==> config.mk <==
export PLATFORM = ihp-sg13g2
export DESIGN_NAME = fir_lowpass_transposed_flat
export DESIGN_NICKNAME = d
export VERILOG_FILES = /design/src/rtl/fir_lowpass_transposed_if.sv /design/src/rtl/fir_lowpass_transposed.sv /design/src/flat_wrapper.sv
export SDC_FILE = /design/constraint.sdc
export NUM_CORES = 1
export LEC_CHECK = 0
export ABC_AREA = 1
export BUFFER_PORTS_ARGS = -buffer_cell sg13g2_buf_2
export CAP_MARGIN = 20
export CORE_UTILIZATION = 50
export CTS_BUF_LIST = sg13g2_buf_16
export DETAILED_ROUTE_END_ITERATION = 16
export HOLD_SLACK_MARGIN = 0.1
export PLACE_DENSITY_LB_ADDON = 0.3
export SLEW_MARGIN = 20
export SYNTH_ARGS = -nofsm -noshare
export SYNTH_HDL_FRONTEND = slang
export SYNTH_SLANG_ARGS = --single-unit
==> constraint.sdc <==
create_clock -name clk -period 2.62 [get_ports clk]
set_clock_uncertainty 0.05 [all_clocks]
set_input_delay 0.524 -clock clk [delete_from_list [all_inputs] [get_ports clk]]
set_output_delay 0.524 -clock clk [all_outputs]
set_load 0.05 [all_outputs]
==> src/rtl/fir_lowpass_transposed_if.sv <==
// rtl/fir_lowpass_transposed_if.sv - sample stream into and filtered stream out of the FIR
interface fir_lowpass_transposed_if #(
  parameter int DATA_W = 16,
  parameter int OUT_W  = 32
);
  logic signed [DATA_W-1:0] data_in;
  logic signed [OUT_W-1:0]  data_out;

  // Sample source side: drives samples, observes the filtered result.
  modport master (output data_in, input data_out);
  // Filter side.
  modport slave  (input data_in, output data_out);
endinterface

==> src/rtl/fir_lowpass_transposed.sv <==
// rtl/fir_lowpass_transposed.sv - 11-tap fixed-coefficient low-pass FIR, transposed direct form
module fir_lowpass_transposed #(
  parameter int DATA_W = 16,
  parameter int COEF_W = 16,
  parameter int OUT_W  = 32,
  parameter int TAPS   = 11
) (
  input  logic                        clk,
  input  logic                        reset_n,
  fir_lowpass_transposed_if.slave     bus
);

  // Symmetric low-pass set: DC gain 368, zero gain at Nyquist.
  localparam logic signed [COEF_W-1:0] COEF [TAPS] = '{
    -16'sd2, -16'sd4, 16'sd6, 16'sd40, 16'sd88, 16'sd112,
    16'sd88, 16'sd40, 16'sd6, -16'sd4, -16'sd2
  };

  logic signed [DATA_W-1:0] x_reg;
  logic signed [OUT_W-1:0]  x_ext;
  logic signed [OUT_W-1:0]  prod  [TAPS];
  logic signed [OUT_W-1:0]  p     [TAPS];
  logic signed [OUT_W-1:0]  out_reg;

  // Both operands are sign-extended to full width so the low OUT_W bits
  // of the product are the exact signed 16x16 result.
  assign x_ext = $signed({{(OUT_W-DATA_W){x_reg[DATA_W-1]}}, x_reg});

  // Every tap multiplies the same registered sample by its own coefficient.
  always_comb begin
    for (int k = 0; k < TAPS; k++) begin
      prod[k] = x_ext * $signed({{(OUT_W-COEF_W){COEF[k][COEF_W-1]}}, COEF[k]});
    end
  end

  // Input register, partial-sum chain p10 -> p0, and output register;
  // reset wipes all history so a restart behaves like a fresh filter.
  always_ff @(posedge clk or negedge reset_n) begin
    if (!reset_n) begin
      x_reg   <= '0;
      out_reg <= '0;
      for (int k = 0; k < TAPS; k++) begin
        p[k] <= '0;
      end
    end else begin
      x_reg        <= bus.data_in;
      p[TAPS-1]    <= prod[TAPS-1];
      for (int k = 0; k < TAPS-1; k++) begin
        p[k] <= p[k+1] + prod[k];
      end
      out_reg      <= p[0];
    end
  end

  assign bus.data_out = out_reg;

endmodule

==> src/flat_wrapper.sv <==
// flat-port wrapper written by rule: the top's interface ports become plain ports
module fir_lowpass_transposed_flat 
#(
  parameter int DATA_W = 16,
  parameter int COEF_W = 16,
  parameter int OUT_W  = 32,
  parameter int TAPS   = 11
)
  (clk, reset_n, bus_data_in, bus_data_out);
  fir_lowpass_transposed_if #(.DATA_W(DATA_W), .OUT_W(OUT_W)) bus_i ();
  input  logic clk;
  input  logic reset_n;
  input wire logic [$bits(bus_i.data_in)-1:0] bus_data_in;
  output wire logic [$bits(bus_i.data_out)-1:0] bus_data_out;
  assign bus_i.data_in = bus_data_in;
  assign bus_data_out = bus_i.data_out;
  fir_lowpass_transposed #(.DATA_W(DATA_W), .COEF_W(COEF_W), .OUT_W(OUT_W), .TAPS(TAPS)) u_core (.clk(clk), .reset_n(reset_n), .bus(bus_i));
endmodule
---- Yosys cells after proc, flatten, opt, wreduce, memory -nomap -nowiden ----
Index checks and enable logic that the tools add are counted.
cells by class
  reduce and logical (&&, ||, !) cells .... 0
  equality and inequality tests ........... 0
  magnitude comparators ................... 0
  bitwise logic cells ..................... 0
  div/mod/pow operators ................... 0
  $add $sub $neg .......................... 12
  multiply operators ...................... 4
  shifts and indexed selects .............. 0
  mux-type cells .......................... 0
operators with widths
  kind                                                number
  adder 32 bit                                        10
  multiplier 16 x 4 -> 20 bit, second input constant  2
  negation 16 -> 31 bit                               1
  negation 16 -> 30 bit                               1
  multiplier 16 x 5 -> 21 bit, second input constant  1
  multiplier 16 x 3 -> 19 bit, second input constant  1
storage, ports and cells
  memories kept ........................... 0
  register bits ........................... 399
  output and inout bits ................... 32
  ROM bits ................................ 0
  input port bits ......................... 18
  word-level logic and storage cells ...... 29
  bits in latches ......................... 0
  bits in writable memories ............... 0

---- Logic depth before layout (Yosys ltp) ----
Gate-level depths: netlist of run 1.
  depth after elaboration ................. 2
  depth in mapped cells ................... 44
  mapped depth without buffers ............ 43

---- Worst setup path after synthesis of run 1 ----
No wires, ideal clock.
  path kind ............................... register to register
  from .................................... reg u_core.x_reg[4]
  to ...................................... reg u_core.p[157] in the netlist's numbering
  path slack .............................. -0.227 ns
  arrival time ............................ 2.671 ns
  path buffers ............................ 2
  cell stages (with the launch flop) ...... 33
  setup time .............................. 0.126 ns
  cells stage by stage .................... dfrbpq_1 buf_16 buf_16 xnor2_1 nand2_2 nand2_2 xnor2_1 nand2b_1 nand2_2 nand3_1 nand2_2 nand3_1 nand2_1 nand3_1 nand2_2 nand3_1 nand2_1 nand3_1 nand2_2 nand3_1 nand2_2 xnor2_1 nor2_2 nor2_1 nand2_2 nand3_1 nand2_1 nand2_2 nand2_2 nand2_2 nand2_1 a21oi_1 xnor2_1
between the ends
  word-level cells in the longest chain between the ends .. 2
RTL lines
  what                            RTL line                      source
  start: declaration              fir_lowpass_transposed.sv:19  logic signed [DATA_W-1:0] x_reg;
  start signal: assignment        fir_lowpass_transposed.sv:46  x_reg <= bus.data_in;
  multiplier 16 x 5 -> 21 bit     fir_lowpass_transposed.sv:32  prod[k] = x_ext * $signed({{(OUT_W-COEF_W){COEF[k][COEF_W-1]}}, COEF[k]});
  adder 32 bit                    fir_lowpass_transposed.sv:49  p[k] <= p[k+1] + prod[k];
  end signal: indexed assignment  fir_lowpass_transposed.sv:47  p[TAPS-1] <= prod[TAPS-1];
  end signal: indexed assignment  fir_lowpass_transposed.sv:49
  end: declaration                fir_lowpass_transposed.sv:22  logic signed [OUT_W-1:0] p [TAPS];
Every way passes these cells.

---- Worst setup path in the final report of run 1 ----
  from .................................... reg u_core.x_reg[2]
  to ...................................... reg u_core.p[94] in the netlist's numbering
between the ends
  word-level cells in the longest chain between the ends .. 2
RTL lines
  what                         RTL line
  multiplier 16 x 3 -> 19 bit  fir_lowpass_transposed.sv:32
  adder 32 bit                 fir_lowpass_transposed.sv:49
Every way passes these cells.

==> flow_summary.toml, run 1 <==
[run_status]
status = "finished with violations"
violations = "negative setup slack"

[clocking]
clockBufferDepth = 3
cts_hold_buffers = 0
cts.sinks = 374
cts_buffers = 56
clock_latency_ns = 0.29
cts-root-buf = "buf_16"
htree_num_levels = 3
clk_pin_slew_ns = 0.02
cts_tree = "done"

[synthesis]
synth_cell_types = 35
synth_xor_area_share_pct = 15.0
seq_area_frac_synth_pct = 41.6
synthMuxAreaShare_pct = 0
yosys_most_used_dff = "dfrbpq_1"
avgSynthCellArea_um2 = 14.0
ys_ff_latch = 374
synth_compound_area_share_pct = 7.12
synthCells = 3138
yosys.area_share.simple_pct = 28.1
syn_area_mm2 = 0.0441
yosysWarnings = 1
synth_comb_area_leader = "simple AND/OR/NAND/NOR gates"
syn_nets = 3156

[critical_path]
path_max_fanout = 8
cpMaxStageDelayCell = "dfrbpq_2"
slowest_delay_ns = 0.26
cpMostUsedCell = "nand2_2"
start_kind = "flip-flop"
critPathKind = "reg2reg"
cp-end-kind = "flip-flop"
cp.arrival_ns = 3.45
startpoint = "u_core.x_reg[2]"
reg2reg_from = "u_core.x_reg[2]"
crit_required_ns = 2.72

[pwr]
irDropWorstVdd_mv = 14.7
p_leak_nw = 2300
p_per_area_mw_per_mm2 = 529

[route]
wirelength_mm = 89.0
drt_iter0_markers = 1353
drt_first_pass_iters = 5
vias = 23700
postRouteAntennaNets = 0
via_per_inst = 5.29
drc = 0
routedWlPerCell_um = 19.9

[floorplan]
row_count = 78
dieArea_mm2 = 0.110
die_h_um = 332
initial_core_util_pct = 50.5
die_w_um = 332
io_pins = 50
core_mm2 = 0.0873
taps = 0

[layout]
fill_cells = 4183
antenna_cells = 0
drive_gt1_share_pct = 19.8
largest_reg_flops = 327
fin_area_mm2 = 0.0576
nNetsFinal = 4494
area_delta_synth_final_pct = 30.7

[global_routing]
grt_max_degree = 9
gr-usage-all-layers_pct = 10.4
first_global_vias = 23100
overflow = 0
grt_pass1_wl_mm = 143
antenna_found_initial = 0

[placement]
gp_congestion = 0.462
dp_hpwl_mm = 61.1
placed_area_mm2 = 0.0509
port_buffers = 48

[timing]
min_period_over_period_pct = 128
fmax_mhz = 298
period_needed_ns = 3.35
fin_ws_ns = -0.731
drv_slew = 0
fin_setup_tns_ns = -63.29
hold_violations = 0
tightest_slew_ns = 0.295
grt_setup_unrepaired = "yes"
setup_viol = 146
fin_worst_hold_slack_ns = 0.140
relSlewSlack_pct = 88.2
drv_fanout = 0

[flow_run]
maxCapViolCount = 0

[min_path]
hold_start = "u_core.p[66]"
hp-class = "reg2reg"
[worst paths after layout]
kind,end,slack (ns),cells past startpoint
worst max-delay path,u_core.p[94],-0.73,34
worst min-delay path,u_core.p[98],0.14,0
worst max register to register,u_core.p[94],-0.73,34
worst min register to register,u_core.p[98],0.14,0
max in group asynchronous,u_core.p[58],1.25,5
min in group asynchronous,u_core.p[78],0.63,2
[synth_stat cells (7+ instances only)]
master	n	area, um2
nand3_1	138	1250
and2_1	22	200
nor2b_2	8	102
nand2b_1	74	671
buf_1	31	225
inv_1	360	1960
nor3_1	13	118
xor2_1	185	2690
buf_4	8	116
a21oi_1	160	1450
or2_1	10	90.7
nand2_2	143	1560
inv_4	8	87.1
nand2_1	569	4130
nand3b_1	10	127
buf_16	16	726
dfrbpq_1	374	18300
nand4_1	8	87.1
buf_2	18	163
a21oi_2	7	102
nor2_2	24	261
inv_2	25	181
nor2b_1	124	1120
a221oi_1	9	131
xnor2_1	270	3920
nor2_1	349	2530
o21ai_1	151	1370
nand2b_2	8	116
[final cells by class]
cell class | count | area [um2] | share of cell area, %
Timing Repair Buffer | 1358 | 10800 | 18.8
Clock buffer | 57 | 2590 | 4.49
Clock inverter | 1 | 7.26 | 0.0126
Tie cell | 1 | 7.26 | 0.0126
Inverter | 394 | 2300 | 3.99
Sequential cell | 374 | 18300 | 31.8
Multi-Input combinational cell | 2291 | 23500 | 40.8
[placed cells by master, fill, tap and decap left out, drive strengths merged]
| cell type | synthesis | layout |
|---|---|---|
| nand4 | 8 | 8 |
| and2 | 22 | 22 |
| nand2b | 82 | 82 |
| o21ai | 151 | 151 |
| inv | 394 | 395 |
| tielo | 1 | 1 |
| a21o | 3 | 3 |
| nand3 | 138 | 138 |
| nor2b | 132 | 132 |
| nor2 | 373 | 373 |
| nor3 | 13 | 13 |
| nand2 | 712 | 712 |
| nand3b | 10 | 10 |
| buf | 78 | 1415 |
| a221oi | 9 | 9 |
| xor2 | 185 | 185 |
| or2 | 12 | 12 |
| a22oi | 4 | 4 |
| xnor2 | 270 | 270 |
| dfrbpq | 374 | 374 |
| a21oi | 167 | 167 |
[layer usage]
layer	up-vias	wire (um)	GRT usage [%]
Metal2	10200	49600	27.6
Metal1	12600	-	-
Metal4	6	5940	1.04
Metal3	848	33500	14.3
Metal5	-	17	0
[through the flow]
step                      utilization, %  setup slack [ns]  power, W  cells
after floorplan                        -            -0.205    0.0194   3138
after global placement              58.3            -0.468    0.0228   4108
after detailed placement            58.3            -0.590    0.0232   4108
after CTS                           65.2            -0.498    0.0299   4567
after global routing                65.9            -0.998    0.0323   4476
final                               65.9            -0.731    0.0305   4476
[logic make-up (layout without fill, tap and decap cells)]
| kind of cell | after synthesis | count (layout) |
|---|---|---|
| and+or+nand+nor | 1502 | 1502 |
| buffers and inverters | 472 | 1810 |
| xor gates and xnor gates | 455 | 455 |
| DFF | 374 | 374 |
| AOI/OAI and AO/OA | 334 | 334 |
| other | 1 | 1 |
[report_power, final]
part	switching [W]	total, W	internal, W
clock	0.00170	0.00487	0.00316
combinational	0.00706	0.0135	0.00640
sequential	0.000827	0.0122	0.0113
[critical path: cells and delay by family (launching register included)]
family | cells | cell delay [ns]
buf+inv | 6 | 0.66
flops | 1 | 0.26
xor+xnor | 3 | 0.36
simple gates | 21 | 1.40
compound gates | 4 | 0.46
[repair_timing]
action                                  4_1_cts  5_1_grt
setup buffers                               404      186
gates resized for setup                     131      345
endpoints found under the setup margin      138      179
pin swaps                                   109      208
No activity file was read; power rests on OpenSTA's default activity.
==> inputs of run 2 (changes only) <==
- RECOVER_POWER: unset -> 25
==> run 2 against run 1 <==
Effect of this change:
- the run still ends with negative setup slack unresolved
- non-clock buffer count unchanged
- design area about the same
- routed wire length barely moved
- clock power hardly changed
- via count hardly changed
- maximum frequency rose by 0.15%
- register-to-register slack about the same
- sequential power hardly changed
- count of clock-buffer cells in the layout stayed put
- critical path type unchanged
- highest routed layer unchanged
==> flow_summary.toml, run 2 (synthesis results as in run 1) <==
[timing]
tightest_slew_ns = 0.312
period_needed_ns = 3.35
min_period_over_period_pct = 128
hold_violations = 0
fmax_mhz = 299
fin_ws_ns = -0.726
grt_setup_unrepaired = "yes"
drv_fanout = 0
relSlewSlack_pct = 87.6
drv_slew = 0
setup_viol = 145
fin_setup_tns_ns = -63.25

[global_routing]
gr-usage-all-layers_pct = 10.4
grt_max_degree = 9
antenna_found_initial = 0
grt_pass1_wl_mm = 143
overflow = 0
first_global_vias = 23100

[critical_path]
cp_num_buf_inv = 6
cp.arrival_ns = 3.45
crit_required_ns = 2.72
cp-end-kind = "flip-flop"
cpMaxStageDelayCell = "dfrbpq_2"
path_max_fanout = 8
slowest_delay_ns = 0.26
cpMostUsedCell = "nand2_2"
crit_family = "simple AND/OR/NAND/NOR gates"
critPathKind = "reg2reg"
start_kind = "flip-flop"

[route]
drc = 0
routedWlPerCell_um = 19.9
drt_iter0_markers = 1305
vias = 23700
drt_first_pass_iters = 5
via_per_inst = 5.30
wirelength_mm = 89.0
postRouteAntennaNets = 0

[layout]
nNetsFinal = 4494
area_delta_synth_final_pct = 30.6
drive_gt1_share_pct = 19.5
final_core_util_pct = 65.9
antenna_cells = 0
layout_common_cells = "1148 x buf_1, 370 x dfrbpq_1, 362 x nand2_1"
fin_area_mm2 = 0.0575
final_cells = 4476
final_common_cell = "buf_1"
largest_reg_flops = 327
fill_cells = 4192

[floorplan]
row_count = 78
dieArea_mm2 = 0.110
taps = 0
core_mm2 = 0.0873
die_h_um = 332
die_w_um = 332
io_pins = 50
initial_core_util_pct = 50.5

[min_path]
hp-class = "reg2reg"

[clocking]
cts_tree = "done"
cts_hold_buffers = 0
clockBufferDepth = 3
cts_buffers = 56
cts.sinks = 374
clk_pin_slew_ns = 0.02
cts-root-buf = "buf_16"
clock_latency_ns = 0.29
htree_num_levels = 3

[run_status]
violations = "negative setup slack"
status = "finished with violations"

[flow_run]
maxCapViolCount = 0

[placement]
dp_hpwl_mm = 61.1
port_buffers = 48
placed_area_mm2 = 0.0509
dp_cells = 4108
gp_congestion = 0.462

[pwr]
irDropWorstVdd_mv = 14.7
p_per_area_mw_per_mm2 = 530
p_leak_nw = 2300
total_power_w = 0.0305
-- run 2: cell types whose count changed in the layout (fill, tap and decap cells not counted) --
| cell | change |
|---|---|
| buf_1 | +10 |
| buf_2 | -8 |
| buf_8 | -2 |
-- run 2: area by class of cell --
| cell class | count | area [um2] | area share, % |
|---|---|---|---|
| multi-input cells | 2291 | 23500 | 40.9 |
| flip-flops and latches | 374 | 18300 | 31.9 |
| repair buffers | 1358 | 10800 | 18.8 |
| clock buffers | 57 | 2590 | 4.49 |
| inverters | 394 | 2300 | 3.99 |
| clock inverters | 1 | 7.26 | 0.0126 |
| tie cells | 1 | 7.26 | 0.0126 |
-- run 2: layer usage --
layer   track usage (%)  vias to the layer above  wire (um)  part of all wire, %
Metal2             27.6                    10200      49700                   56
Metal1                -                    12600          -                    -
Metal4             1.04                        6       5820                  6.5
Metal3             14.3                      848      33500                   38
Metal5                0                        -         17                0.019
-- run 2: final timing paths --
check	from	depth (start not counted)	to	slack, ns
worst min register to register	u_core.p[66]	0	u_core.p[98]	0.14
worst max register to register	u_core.x_reg[2]	34	u_core.p[94]	-0.73
min in group asynchronous	reset_n	2	u_core.p[78]	0.73
max in group asynchronous	reset_n	5	u_core.p[58]	0.85
worst min-delay path	u_core.p[66]	0	u_core.p[98]	0.14
worst max-delay path	u_core.x_reg[2]	34	u_core.p[94]	-0.73
-- run 2: what timing repair did --
action / in CTS / in global routing
resized for setup: 131 / 345
endpoints found under the hold margin: 0 / 0
endpoints found under the setup margin: 138 / 179
setup buffers: 404 / 186
pin swaps: 109 / 208
-- run 2: metrics by stage --
step,setup WS [ns],hold slack (ns)
after floorplan,-0.205,0.134
after global placement,-0.468,0.134
after detailed placement,-0.590,0.134
after CTS,-0.498,0.135
after global routing,-0.998,0.141
final,-0.726,0.140
-- run 2: power breakdown --
group | switching [W] | internal [W]
clock | 0.00170 | 0.00316
sequential | 0.000826 | 0.0113
combinational | 0.00706 | 0.00640
==> inputs of run 3 (changes only) <==
- clock period: 2.62 -> 3.84 ns (I/O delays scaled with it)
==> run 3 against run 2 <==
Effect of this change:
- routed wire length shrank 26%
- register-to-register slack improved by 1.0 ns
- the run now ends clean
- die area is the same
- critical endpoint is now u_core.p[189]
- setup slack gained 1.0 ns
- utilization is 12 points lower
- clock power decreased by 32%
- cell count is 26% lower
- power decreased by 42%
==> flow_summary.toml, run 3 (synthesis results as in run 1) <==
[timing]
drv_slew = 0
fin_worst_hold_slack_ns = 0.140
min_period_over_period_pct = 92.4
hold_violations = 0
period_needed_ns = 3.55
tightest_slew_ns = 0.522
fin_setup_tns_ns = 0
setup_viol = 0
relSlewSlack_pct = 79.2
drv_fanout = 0
fmax_mhz = 282

[floorplan]
die_h_um = 332
die_w_um = 332
core_mm2 = 0.0873
taps = 0
initial_core_util_pct = 50.5
dieArea_mm2 = 0.110
row_count = 78
io_pins = 50

[global_routing]
antenna_found_initial = 0
gr-usage-all-layers_pct = 7.90
grt_pass1_wl_mm = 109
overflow = 0
first_global_vias = 18200
grt_max_degree = 9

[clocking]
htree_num_levels = 3
cts-root-buf = "buf_16"
clock_latency_ns = 0.29
clockBufferDepth = 3
cts_tree = "done"
cts.sinks = 374
clk_pin_slew_ns = 0.02
cts_buffers = 56

[pwr]
irDropWorstVdd_mv = 10.3
total_power_w = 0.0177
p_leak_nw = 2820
p_per_area_mw_per_mm2 = 379

[route]
routedWlPerCell_um = 20.0
via_per_inst = 5.60
drt_iter0_markers = 862
drc = 0
vias = 18500
metal2Wirelength_mm = 36.4
wirelength_mm = 66.2
postRouteAntennaNets = 0
wl_metal3_mm = 27.7
drt_first_pass_iters = 5
wl_metal4_mm = 2.05

[layout]
final_cells = 3304
final_common_cell = "nand2_1"
area_delta_synth_final_pct = 6.21
layout_common_cells = "568 x nand2_1, 370 x dfrbpq_1, 360 x inv_1"
final_core_util_pct = 53.6
largest_reg_flops = 327
nNetsFinal = 3322
register_area_mm2 = 0.0183
fill_cells = 4815
drive_gt1_share_pct = 10.3
antenna_cells = 0
multi_input_area_mm2 = 0.0221

[placement]
dp_hpwl_mm = 52.8
port_buffers = 48
gp_congestion = 0.465
dp_cells = 3231

[critical_path]
cp.arrival_ns = 3.66
cp_num_buf_inv = 3
start_kind = "flip-flop"
path_max_fanout = 8
crit_required_ns = 3.95
crit_family = "simple AND/OR/NAND/NOR gates"
cp-end-kind = "flip-flop"
cpMostUsedCell = "nand2_2"
cpMaxStageDelayCell = "dfrbpq_1"
critPathKind = "reg2reg"
slowest_delay_ns = 0.27

[flow_run]
maxCapViolCount = 0

[min_path]
hp-class = "reg2reg"

[run_status]
status = "complete, no violations"
==> run 3: changes by cell type in the layout (fill, tap and decap cells not counted), sizes merged <==
cell  previous run  this run
buf           1415       243
==> run 3: per-stage QoR <==
step	setup WS [ns]	instance area, um2
after floorplan	0.993	44100
after global placement	0.382	44000
after detailed placement	0.289	44000
after CTS	0.261	46600
after global routing	-0.000539	46800
final	0.290	46800
==> run 3: layout make-up <==
type / instances / area share [%]
multi-input cells: 2291 / 47.3
clock buffers: 57 / 5.53
inverters: 394 / 4.80
tie cells: 1 / 0.0155
repair buffers: 186 / 3.17
clock inverters: 1 / 0.0155
flip-flops and latches: 374 / 39.2
==> run 3: worst register-to-register path, delay by kind of cell (launching register included) <==
kind,cells,stage delay [ns]
and+or+nand+nor,25,1.91
xor gates and xnor gates,4,0.65
DFF,1,0.27
buffers and inverters,3,0.40
AOI/OAI and AO/OA,1,0.16
==> run 3: timing repair <==
action                                  4_1_cts  5_1_grt
setup buffers                                 0       15
gates resized for setup                       0       10
hold buffers                                  0        0
endpoints found under the setup margin        0       41
endpoints found under the hold margin         0        0
==> run 3: power breakdown <==
group	internal (W)	switching (W)
Combinational	0.00262	0.00358
Sequential	0.00773	0.000533
Clock	0.00216	0.00113
Total	0.0125	0.00524
==> run 3: metal layers <==
layer | global-route usage (%) | vias up | share of wire [%]
Metal1 | - | 10300 | -
Metal5 | 0 | - | 0.0091
Metal3 | 12.2 | 355 | 42
Metal2 | 20.0 | 7861 | 55
Metal4 | 0.176 | 2 | 3.1
==> run 3: final timing paths <==
check / from / to / slack [ns] / depth (start not counted)
worst min-delay path: u_core.p[344] / u_core.bus.data_out[24] / 0.14 / 0
max in group asynchronous: reset_n / u_core.p[99] / 1.78 / 6
worst max register to register: u_core.x_reg[4] / u_core.p[189] / 0.29 / 33
worst max-delay path: u_core.x_reg[4] / u_core.p[189] / 0.29 / 33
min in group asynchronous: reset_n / u_core.p[285] / 0.82 / 1
worst min register to register: u_core.p[344] / u_core.bus.data_out[24] / 0.14 / 0
